File: config.mk
export PLATFORM = asap7
export DESIGN_NAME = watch_time_core
export DESIGN_NICKNAME = d
export VERILOG_FILES = /design/src/rtl/watch_time_core.sv
export SDC_FILE = /design/constraint.sdc
export NUM_CORES = 1
export LEC_CHECK = 0
export ABC_CLOCK_PERIOD_IN_PS = 600
export BUFFER_PORTS_ARGS = -buffer_cell BUFx4_ASAP7_75t_R
export CORE_MARGIN = 1
export CORE_UTILIZATION = 51
export CORNER = WC
export DETAILED_ROUTE_END_ITERATION = 8
export GPL_TIMING_DRIVEN = 0
export PLACE_DENSITY = 0.72
export SYNTH_ARGS = -nofsm -noshare
export SYNTH_HDL_FRONTEND = slang
export SYNTH_SLANG_ARGS = --single-unit
File: constraint.sdc
# times in ps, capacitances in fF
create_clock -name clk -period 600 [get_ports clk]
set_input_delay 30 -clock clk [delete_from_list [all_inputs] [get_ports clk]]
set_output_delay 30 -clock clk [all_outputs]
set_load 3 [all_outputs]
File: src/rtl/watch_time_core.sv
// 24-hour BCD timekeeping core: 1 Hz prescaler, debounced 3-key input and a
// mode/set state machine feeding a four-digit display driver.
//
// state        | meaning
// ST_RUN       | time counts, display HH MM
// ST_SET_HOUR  | time frozen, UP/DOWN edit hours
// ST_SET_MIN   | time frozen, UP/DOWN edit minutes; MODE restarts the second
// ST_VIEW_MS   | time counts, display MM SS
module watch_time_core #(
    parameter int CLK_FRE = 50_000_000,
    parameter int DEB_CNT = 1_000_000
) (
    input  logic       clk,
    input  logic       rst,
    input  logic [2:0] key,
    output logic [3:0] hour_h_o,
    output logic [3:0] hour_l_o,
    output logic [3:0] minutes_h_o,
    output logic [3:0] minutes_l_o,
    output logic       second_led,
    output logic [2:0] state_flag
);

    localparam int PW = (CLK_FRE > 1) ? $clog2(CLK_FRE) : 1;
    localparam int DW = $clog2(DEB_CNT + 1);
    localparam logic [PW-1:0] PRESC_LAST = PW'(CLK_FRE - 1);
    localparam logic [PW-1:0] PRESC_HALF = PW'(CLK_FRE / 2);
    localparam logic [DW-1:0] DEB_LAST   = DW'(DEB_CNT - 1);

    typedef enum logic [2:0] {
        ST_RUN      = 3'd0,
        ST_SET_HOUR = 3'd1,
        ST_SET_MIN  = 3'd2,
        ST_VIEW_MS  = 3'd5
    } state_e;

    state_e          state_q, state_d;
    logic [2:0]      key_meta_q, key_sync_q;
    logic [2:0]      stable_q, stable_d;
    logic [DW-1:0]   deb_cnt_q [3];
    logic [DW-1:0]   deb_cnt_d [3];
    logic [PW-1:0]   presc_q, presc_d;
    logic [7:0]      sec_q, sec_d, min_q, min_d, hour_q, hour_d;
    logic [2:0]      press;
    logic            act_mode, act_up, act_down, running, tick;

    function automatic logic [7:0] bcd_inc(input logic [7:0] v, input logic [7:0] lim);
        if (v == lim)            return 8'h00;
        else if (v[3:0] == 4'd9) return {v[7:4] + 4'd1, 4'd0};
        else                     return {v[7:4], v[3:0] + 4'd1};
    endfunction

    function automatic logic [7:0] bcd_dec(input logic [7:0] v, input logic [7:0] lim);
        if (v == 8'h00)          return lim;
        else if (v[3:0] == 4'd0) return {v[7:4] - 4'd1, 4'd9};
        else                     return {v[7:4], v[3:0] - 4'd1};
    endfunction

    always_comb begin
        stable_d = stable_q;
        for (int i = 0; i < 3; i++) begin
            deb_cnt_d[i] = '0;
            if (key_sync_q[i] != stable_q[i]) begin
                if (deb_cnt_q[i] == DEB_LAST) begin
                    stable_d[i] = key_sync_q[i];
                end else begin
                    deb_cnt_d[i] = deb_cnt_q[i] + 1'b1;
                end
            end
        end
    end

    // Keys are active-low: a press is a stable 1->0 edge. One action per cycle.
    assign press    = stable_q & ~stable_d;
    assign act_mode = press[0];
    assign act_down = press[2] & ~press[0];
    assign act_up   = press[1] & ~press[0] & ~press[2];

    assign running = (state_q == ST_RUN) || (state_q == ST_VIEW_MS);
    assign tick    = running && (presc_q == PRESC_LAST);

    always_comb begin
        state_d = state_q;
        presc_d = presc_q;
        sec_d   = sec_q;
        min_d   = min_q;
        hour_d  = hour_q;
        if (running) begin
            presc_d = tick ? '0 : presc_q + 1'b1;
        end
        if (tick) begin
            sec_d = bcd_inc(sec_q, 8'h59);
            if (sec_q == 8'h59) begin
                min_d = bcd_inc(min_q, 8'h59);
                if (min_q == 8'h59) hour_d = bcd_inc(hour_q, 8'h23);
            end
        end
        case (state_q)
            ST_RUN: begin
                if (act_mode)      state_d = ST_SET_HOUR;
                else if (act_down) state_d = ST_VIEW_MS;
            end
            ST_VIEW_MS: begin
                if (act_mode || act_down) state_d = ST_RUN;
            end
            ST_SET_HOUR: begin
                if (act_mode)      state_d = ST_SET_MIN;
                else if (act_up)   hour_d  = bcd_inc(hour_q, 8'h23);
                else if (act_down) hour_d  = bcd_dec(hour_q, 8'h23);
            end
            ST_SET_MIN: begin
                if (act_mode) begin
                    state_d = ST_RUN;
                    sec_d   = 8'h00;
                    presc_d = '0;
                end else if (act_up) begin
                    min_d = bcd_inc(min_q, 8'h59);
                end else if (act_down) begin
                    min_d = bcd_dec(min_q, 8'h59);
                end
            end
            default: state_d = ST_RUN;
        endcase
    end

    always_ff @(posedge clk) begin
        if (rst) begin
            key_meta_q <= 3'b111;
            key_sync_q <= 3'b111;
            stable_q   <= 3'b111;
            for (int i = 0; i < 3; i++) deb_cnt_q[i] <= '0;
            state_q    <= ST_RUN;
            presc_q    <= '0;
            sec_q      <= 8'h00;
            min_q      <= 8'h00;
            hour_q     <= 8'h00;
        end else begin
            key_meta_q <= key;
            key_sync_q <= key_meta_q;
            stable_q   <= stable_d;
            for (int i = 0; i < 3; i++) deb_cnt_q[i] <= deb_cnt_d[i];
            state_q    <= state_d;
            presc_q    <= presc_d;
            sec_q      <= sec_d;
            min_q      <= min_d;
            hour_q     <= hour_d;
        end
    end

    // VIEW_MS shifts the display one field right to show minutes and seconds.
    always_comb begin
        if (state_q == ST_VIEW_MS) begin
            {hour_h_o, hour_l_o}       = min_q;
            {minutes_h_o, minutes_l_o} = sec_q;
        end else begin
            {hour_h_o, hour_l_o}       = hour_q;
            {minutes_h_o, minutes_l_o} = min_q;
        end
    end

    assign second_led = (presc_q < PRESC_HALF);
    assign state_flag = state_q;

endmodule

==> results of run 1 <==
-- power breakdown --
part | switching, uW | leakage [uW] | internal (uW)
clock network | 78.7 | 0.123 | 155
registers | 0.829 | 0.314 | 191
logic | 4.78 | 1.26 | 4.01
total | 84.3 | 1.70 | 350
-- worst max-delay path, cell delays in order, from the launching register on --
cell and delay, ps:
DFFHQNx1 81, OR5x1 94, OR2x2 48, OR5x1 74, BUFx3 40, NOR3x1 59
BUFx6f 55, NOR2x1 20, OA211x2 59, AO221x1 47
-- stage by stage --
step / util / hold WS [ps]
2_1_floorplan: - / 46.4
3_3_place_gp: 0.545 / 68.2
3_5_place_dp: 0.545 / 68.9
4_1_cts: 0.585 / 7.09
5_1_grt: 0.592 / 2.35
6_report: 0.592 / 9.77
-- routing by layer --
layer  vias to the layer above  track usage  share of wire
M7                           -            0              0
M6                           0            0              0
M5                           0       0.0213          0.018
M4                          39       0.0208          0.072
M3                         310        0.174           0.49
M2                        4111        0.218           0.42
M1                        3059            -              -
-- final cells by class --
type	count	share of cell area
clock buffer	26	0.0471
clock inverter	5	0.00372
timing repair buffer	65	0.0470
multi-input combinational	584	0.513
buffer	52	0.0361
inverter	65	0.0243
sequential	122	0.303
tap	104	0.0258
-- registers in the layout (all words and copies together) (netlist names) --
register	cells
deb_cnt_q	60
stable_q	3
hour_q	8
sec_q	8
presc_q	26
key_sync_q	3
min_q	8
state_flag	3
key_meta_q	3
-- cells by family (layout without fill, tap and decap cells) --
family | count (synthesis) | after routing
AOI/OAI and AO/OA | 134 | 134
xor gates and xnor gates | 44 | 44
buffers and inverters | 118 | 213
DFF | 122 | 122
and+or+nand+nor | 406 | 406
-- cell usage after synthesis (4+ instances only) --
cell type    n
BUFx2       46
NOR3x1       4
OR2x2       39
AND5x1       9
AND4x1      27
OR3x1       49
OA211x2     11
AND3x1      93
DFFHQNx1   122
OR4x1       28
AO21x1      29
OR5x1       19
BUFx3        4
INVx1       65
XOR2x2      20
AO32x1       7
AND2x2      39
OAI21x1     27
XNOR2x2     23
AOI211x1    11
NOR2x1      20
AOI21x1     12
OA21x2      25
AO221x1      4
NAND2x1     77
-- how the worst min path moves through the flow --
stage | startpoint | to | slack, ps | cells after the start
after floorplan | key[0] | key_meta_q[0] | 46 | 1
after global placement | key_meta_q[2] | key_sync_q[2] | 68 | 1
after detailed placement | key_meta_q[1] | key_sync_q[1] | 69 | 1
after CTS | key[0] | key_meta_q[0] | 7 | 4
after global routing | key[0] | key_meta_q[0] | 2 | 4
final | key[2] | key_meta_q[2] | 10 | 4
-- repair_timing --
action,in CTS,in global routing
hold buffers,8,0
endpoints found under the hold margin,5,0
pin swaps,7,12
setup endpoints to repair,16,28
setup buffers,16,18
resized for setup,4,3
==> impl_metrics.json, run 1 <==
{
  "worst_slack_ps": 8.69,
  "drive_gt1_frac": 0.337,
  "drcViolationCount": 0,
  "nets": 912,
  "cts_sinks": 122,
  "clk_pin_slew_ps": 22,
  "cp-start-kind": "flip-flop",
  "hold_viol": 0,
  "yosysWarningCount": 2,
  "final_common_cell": "DFFHQNx1",
  "synth_top_area_frac": 0.346,
  "min_path_type": "input pin to flip-flop",
  "diodes": 0,
  "post_drt_wl_per_cell_um": 1.85,
  "ys_types": 34,
  "die_y_um": 16.2,
  "clock_skew_ps": 8.95,
  "syn-num-nets": 829,
  "tritoncts": "built",
  "grt_max_degree": 17,
  "tightest_slew_ps": 134,
  "syn_inst": 824,
  "grt.total_usage": 0.0892,
  "cp_max_fo": 10,
  "total_power_uw": 436,
  "cp-startpoint": "deb_cnt_q[0][41]",
  "synth_top_cell_by_area": "DFFHQNx1",
  "postSynthRegisterBits": 122,
  "r2r-end": "hour_q[1]",
  "dp_hpwl_mm": 1.35,
  "min_period_over_period": 0.986,
  "preCtsSetupSlack_ps": -67.5,
  "coreArea_um2": 199,
  "crit_type": "flip-flop to flip-flop",
  "drv_cap": 0,
  "rsz0062_at_grt": "yes",
  "grt_pass1_wl_mm": 3.11,
  "leakagePower_uw": 1.70,
  "first_pass_iters": 3,
  "placedCellCount": 951,
  "synth-compound-area-share": 0.152,
  "overflow": 0,
  "reg2reg_depth": 9,
  "fill_cells": 1057,
  "drt_iter0_markers": 207,
  "wl_mm": 1.89,
  "drv_slew": 0,
  "rows": 52,
  "place_area_um2": 108,
  "power.density_mw_per_mm2": 3710,
  "outcome": "complete, no violations",
  "route.m4.wl_um": 137,
  "ios": 25,
  "fin_cells": 1023,
  "via_per_inst": 7.35,
  "finalSetupTns_ps": 0,
  "grt_pass1_vias": 6735,
  "mostFrequentLayoutCells": "DFFHQNx1 (122), AND3x1 (93), BUFx2 (82)",
  "synthTopCellsByArea": "DFFHQNx1 (35%), AND3x1 (7.9%), NAND2x1 (6.5%), OR3x1 (4.2%), XNOR2x2 (3.6%)",
  "root_buffer": "BUFx4",
  "reg2reg_slack_ps": 9,
  "cts-buffers-inserted": 17,
  "setup_violations": 0,
  "drt-m2-wl_um": 801,
  "worstPathArrival_ps": 704,
  "end_kind": "flip-flop",
  "min_period_ps": 591,
  "synthAdderAreaFrac": 0,
  "seq_area_um2": 35.6,
  "synth_xor_area_frac": 0.0687,
  "clk_latency_ps": 123,
  "synthSimpleGateAreaFrac": 0.365,
  "r2r-start": "deb_cnt_q[0][41]",
  "port_buffers": 23,
  "antenna_left": 0,
  "area_delta_synth_final_pct": 14.2,
  "required_ps": 713,
  "die_x_um": 16.2,
  "synth_ff_type": "DFFHQNx1",
  "num_vias": 7519,
  "syn_area_um2": 103,
  "critPathCapture": "hour_q[1]",
  "irDropWorstVdd_mv": 1.59,
  "stdcell_area_um2": 118,
  "cts_max_level": 4,
  "multi_input_area_um2": 60.3,
  "dieArea_um2": 262,
  "yosysSeqAreaShare": 0.346,
  "fmax_ghz": 1.69,
  "cts_max_path_buffers": 2,
  "postSynth.asyncResetShare": 0,
  "max_slew_margin": 0.580,
  "gp_congestion": 0.581,
  "start_util": 0.518,
  "synth_comb_area_leader": "simple AND/OR/NAND/NOR gates",
  "wl_m3_um": 921,
  "synth.avg_cell_area_um2": 0.125
}
(Power assumes the default switching activity.)
==> inputs of run 2 (changes only) <==
Settings changed: PLACE_DENSITY 0.72 to 0.71.
==> impl_metrics.json, run 2 (synthesis gave the netlist of run 1 again) <==
{
  "cts_sinks": 122,
  "biggestRegsByFlops": "deb_cnt_q (60), presc_q (26)",
  "rows": 52,
  "clkPwrFrac": 0.519,
  "num_vias": 7578,
  "worstPathArrival_ps": 693,
  "tightest_slew_ps": 132,
  "root_buffer": "BUFx4",
  "clk_latency_ps": 124,
  "drv_cap": 0,
  "max_stage_delay_ps": 103,
  "dp_hpwl_mm": 1.44,
  "leakagePower_uw": 1.67,
  "internal_power_uw": 332,
  "drcViolationCount": 0,
  "overflow": 0,
  "gp_congestion": 0.593,
  "fill_cells": 1057,
  "required_ps": 702,
  "coreArea_um2": 199,
  "setup_violations": 0,
  "switchingPower_uw": 86.1,
  "start_util": 0.518,
  "irDropWorstVdd_mv": 1.85,
  "crit_chain": "BUFx6f > XOR2x2 > OR5x1 > OR4x1 > OR5x1 > OR3x1 > XNOR2x2 > AND2x2",
  "mostFrequentLayoutCells": "DFFHQNx1 (122), AND3x1 (93), BUFx2 (79)",
  "cpLargestDelayFamily": "simple AND/OR/NAND/NOR gates",
  "port_buffers": 23,
  "cp_common_cell": "OR5x1",
  "cts-buffers-inserted": 17,
  "drive_gt1_frac": 0.334,
  "clock_skew_ps": 10.1,
  "antenna_left": 0,
  "wl_m3_mm": 1.02,
  "nets": 905,
  "wl_mm": 1.98,
  "dieArea_um2": 262,
  "path_buf_inv": 1,
  "grt_max_degree": 17,
  "ios": 25,
  "cp-start-kind": "flip-flop",
  "first_pass_iters": 4,
  "min_period_ps": 590,
  "area_delta_synth_final_pct": 13.3,
  "end_kind": "flip-flop",
  "die_x_um": 16.2,
  "fmax_ghz": 1.69,
  "drv_slew": 0,
  "crit_type": "flip-flop to flip-flop",
  "tritoncts": "built",
  "cts_max_path_buffers": 2,
  "seq_power_share": 0.457,
  "rsz0062_at_grt": "no",
  "final_util": 0.587,
  "slowest_stage": "OR5x1",
  "power.density_mw_per_mm2": 3600,
  "grt_pass1_wl_mm": 3.21,
  "clk_pin_slew_ps": 22,
  "largest_reg_flops": 60,
  "max_slew_margin": 0.587,
  "min_period_over_period": 0.984,
  "cp_max_fo": 5,
  "comb_power_share": 0.024,
  "regMostFlops": "deb_cnt_q",
  "switching_share": 0.205,
  "drt-m2-wl_um": 769,
  "hold_viol": 0,
  "final_common_cell": "DFFHQNx1",
  "grt_pass1_vias": 7054,
  "worst_slack_ps": 9.84,
  "drt_iter0_markers": 149,
  "route.m4.wl_um": 157,
  "diodes": 0,
  "post_drt_wl_per_cell_um": 1.95,
  "min_path_type": "input pin to flip-flop",
  "die_y_um": 16.2,
  "grt.total_usage": 0.0920,
  "outcome": "complete, no violations",
  "via_per_inst": 7.45,
  "preCtsSetupSlack_ps": -63.7,
  "cts_max_level": 4
}
==> run 2: changes by cell type in the layout (fill, tap and decap cells not counted), moves of 2 or more <==
cell and change:
BUFx2 -3, BUFx4f +3, BUFx10 -5, BUFx3 -2, INVx3 +2
==> run 2: metrics by stage <==
stage / hold WS, ps / area (um2) / TNS [ps] / instances / power (uW)
after floorplan: 46.4 / 103 / -35.9 / 824 / 206
after CTS: 7.02 / 116 / 0 / 1006 / 422
after detailed placement: 69.3 / 108 / -430 / 951 / 208
final: 8.62 / 117 / 0 / 1017 / 420
after global routing: 1.68 / 117 / 0 / 1017 / 429
after global placement: 68.4 / 108 / -392 / 951 / 207
==> run 2: repair_timing <==
item | in CTS | in global routing
gates resized for setup | 2 | 6
endpoints found under the hold margin | 8 | 0
setup buffers | 15 | 13
hold buffers | 8 | 0
pin swaps | 6 | 7
endpoints found under the setup margin | 16 | 30
==> run 2: area by class of cell <==
class / instances / area (um2) / share of cell area
timing repair buffer: 59 / 5.06 / 0.0434
inverter: 65 / 2.86 / 0.0245
tap: 104 / 3.03 / 0.0260
sequential: 122 / 35.6 / 0.305
clock buffer: 25 / 4.94 / 0.0424
buffer: 51 / 4.10 / 0.0351
multi-input combinational: 584 / 60.4 / 0.518
clock inverter: 7 / 0.583 / 0.00500
==> run 2: worst paths after layout <==
| check | start | to | slack, ps | cells past startpoint |
|---|---|---|---|---|
| setup / recovery | state_flag[2] | presc_q[18] | 10 | 8 |
| setup reg to reg | state_flag[2] | presc_q[18] | 10 | 8 |
| hold / removal | key[1] | key_meta_q[1] | 9 | 4 |
| hold reg to reg | key_meta_q[1] | key_sync_q[1] | 64 | 1 |
==> run 2: tightest hold or removal path, delay by kind of cell <==
kind	cells	cell delay, ps
buf+inv	3	88
simple gates	1	33
==> run 2: layer usage <==
| layer | up-vias | GRT usage | share of wire |
|---|---|---|---|
| M1 | 3045 | - | - |
| M2 | 4125 | 0.209 | 0.39 |
| M3 | 369 | 0.192 | 0.52 |
| M4 | 39 | 0.0276 | 0.079 |
| M5 | 0 | 0.0175 | 0.016 |
| M6 | 0 | 0 | 0 |
| M7 | - | 0 | 0 |
==> run 2: power by group through the flow <==
| stage | clock network (uW) | registers (uW) | logic (uW) |
|---|---|---|---|
| after floorplan | 0 | 198 | 7.29 |
| after global placement | 0 | 198 | 8.86 |
| after detailed placement | 0 | 199 | 8.95 |
| after CTS | 220 | 192 | 9.96 |
| after global routing | 226 | 192 | 10.4 |
| final | 218 | 192 | 10.0 |
==> inputs of run 3 (changes only) <==
Settings changed: CELL_PAD_IN_SITES_DETAIL_PLACEMENT set to 1, CELL_PAD_IN_SITES_GLOBAL_PLACEMENT set to 1, CORE_UTILIZATION 51 to 45, PLACE_DENSITY 0.71 to 0.77.
==> impl_metrics.json, run 3 (synthesis gave the netlist of run 1 again) <==
{
  "tightest_slew_ps": 142,
  "first_pass_iters": 4,
  "hold_viol": 0,
  "fmax_ghz": 1.69,
  "cts-buffers-inserted": 17,
  "cts_max_level": 4,
  "num_vias": 7801,
  "clk_pin_slew_ps": 23,
  "die_y_um": 17.1,
  "clk_latency_ps": 125,
  "coreArea_um2": 224,
  "grt_pass1_vias": 7560,
  "total_power_uw": 441,
  "final_util": 0.529,
  "wl_mm": 2.25,
  "placedCellCount": 957,
  "cp_max_fo": 6,
  "drive_gt1_frac": 0.342,
  "setup_violations": 0,
  "tritoncts": "built",
  "dieArea_um2": 293,
  "mostFrequentLayoutCells": "DFFHQNx1 (122), AND3x1 (93), BUFx2 (83)",
  "drt_iter0_markers": 226,
  "area_delta_synth_final_pct": 15.1,
  "min_period_over_period": 0.987,
  "drcViolationCount": 0,
  "rows": 55,
  "cts_sinks": 122,
  "drv_cap": 0,
  "outcome": "complete, no violations",
  "crit_type": "flip-flop to flip-flop",
  "nets": 914,
  "clock_skew_ps": 10.5,
  "end_kind": "flip-flop",
  "gp_congestion": 0.564,
  "route.m4.wl_um": 143,
  "drv_slew": 0,
  "finalSetupTns_ps": 0,
  "rsz0062_at_grt": "no",
  "max_slew_margin": 0.557,
  "ios": 25,
  "grt_pass1_wl_mm": 3.63,
  "min_period_ps": 592,
  "grt_max_degree": 17,
  "drt-m2-wl_um": 897,
  "worstPathArrival_ps": 694,
  "leakagePower_uw": 1.70,
  "cts_max_path_buffers": 2,
  "irDropWorstVdd_mv": 1.67,
  "port_buffers": 23,
  "power.density_mw_per_mm2": 3730,
  "post_drt_wl_per_cell_um": 2.18,
  "regMostFlops": "deb_cnt_q",
  "diodes": 0,
  "dp_hpwl_mm": 1.59,
  "largest_reg_flops": 60,
  "cp-start-kind": "flip-flop",
  "via_per_inst": 7.56,
  "final_common_cell": "DFFHQNx1",
  "required_ps": 702,
  "fin_cells": 1032,
  "overflow": 0,
  "min_path_type": "input pin to flip-flop",
  "antenna_left": 0,
  "start_util": 0.460,
  "root_buffer": "BUFx4",
  "wl_m3_mm": 1.17,
  "biggestRegsByFlops": "deb_cnt_q (60), presc_q (26)",
  "die_x_um": 17.1,
  "grt.total_usage": 0.0925
}
[run 3: cell types whose count changed in the layout (fill, tap and decap cells not counted)]
cell          delta
NOR2x1           -1
NOR2x2           +1
CKINVDCx5p33     +1
BUFx2            +4
BUFx3            +4
INVx3            -3
INVx5            +1
BUFx24           +1
BUFx4f           -3
INVx6            +3
CKINVDCx8        +1
[run 3: timing repair]
item,CTS,global route
setup buffers,21,16
endpoints found under the hold margin,4,0
hold buffers,8,0
gates resized for setup,3,5
setup endpoints to repair,18,30
pin swaps,8,11
[run 3: metal layers]
| metal | up-vias | share of wire | GRT usage |
|---|---|---|---|
| M7 | - | 0 | 0 |
| M3 | 340 | 0.52 | 0.199 |
| M2 | 4354 | 0.40 | 0.210 |
| M5 | 0 | 0.017 | 0.0195 |
| M4 | 43 | 0.064 | 0.0182 |
| M6 | 0 | 0 | 0 |
| M1 | 3064 | - | - |
[run 3: final timing paths]
check | startpoint | endpoint | slack [ps] | depth (start not counted)
min | key[2] | key_meta_q[2] | 6 | 4
max | deb_cnt_q[0][2] | deb_cnt_q[0][19] | 8 | 8
min reg2reg | key_meta_q[1] | key_sync_q[1] | 69 | 1
max reg2reg | deb_cnt_q[0][2] | deb_cnt_q[0][19] | 8 | 8
[run 3: critical path: stages (launching register included)]
cell,delay [ps]
DFFHQNx1,86
OR5x1,83
BUFx2,46
OR5x1,91
OR2x2,58
OR4x1,79
OR2x2,48
XOR2x2,49
AND2x2,28
[run 3: report_power, final]
group,internal (uW),switching (uW),leakage (uW)
registers,191,0.899,0.314
clock network,148,91.2,0.124
logic,4.01,5.00,1.26
total,343,97.1,1.70
[run 3: layout make-up]
| type | count | area (um2) |
|---|---|---|
| fill | 1523 | 105 |
| inverter | 65 | 2.86 |
| sequential | 122 | 35.6 |
| clock inverter | 10 | 1.46 |
| timing repair buffer | 68 | 5.76 |
| tap | 110 | 3.21 |
| buffer | 51 | 4.07 |
| clock buffer | 22 | 5.00 |
| multi-input combinational | 584 | 60.5 |
[run 3: per-stage QoR]
step,setup WS (ps),hold slack (ps),cell area (um2)
after floorplan,-20.3,46.4,103
after global placement,-68.7,68.2,108
after detailed placement,-74.6,68.6,108
after CTS,-3.58,5.63,117
after global routing,0.211,0.789,118
final,7.80,6.21,118
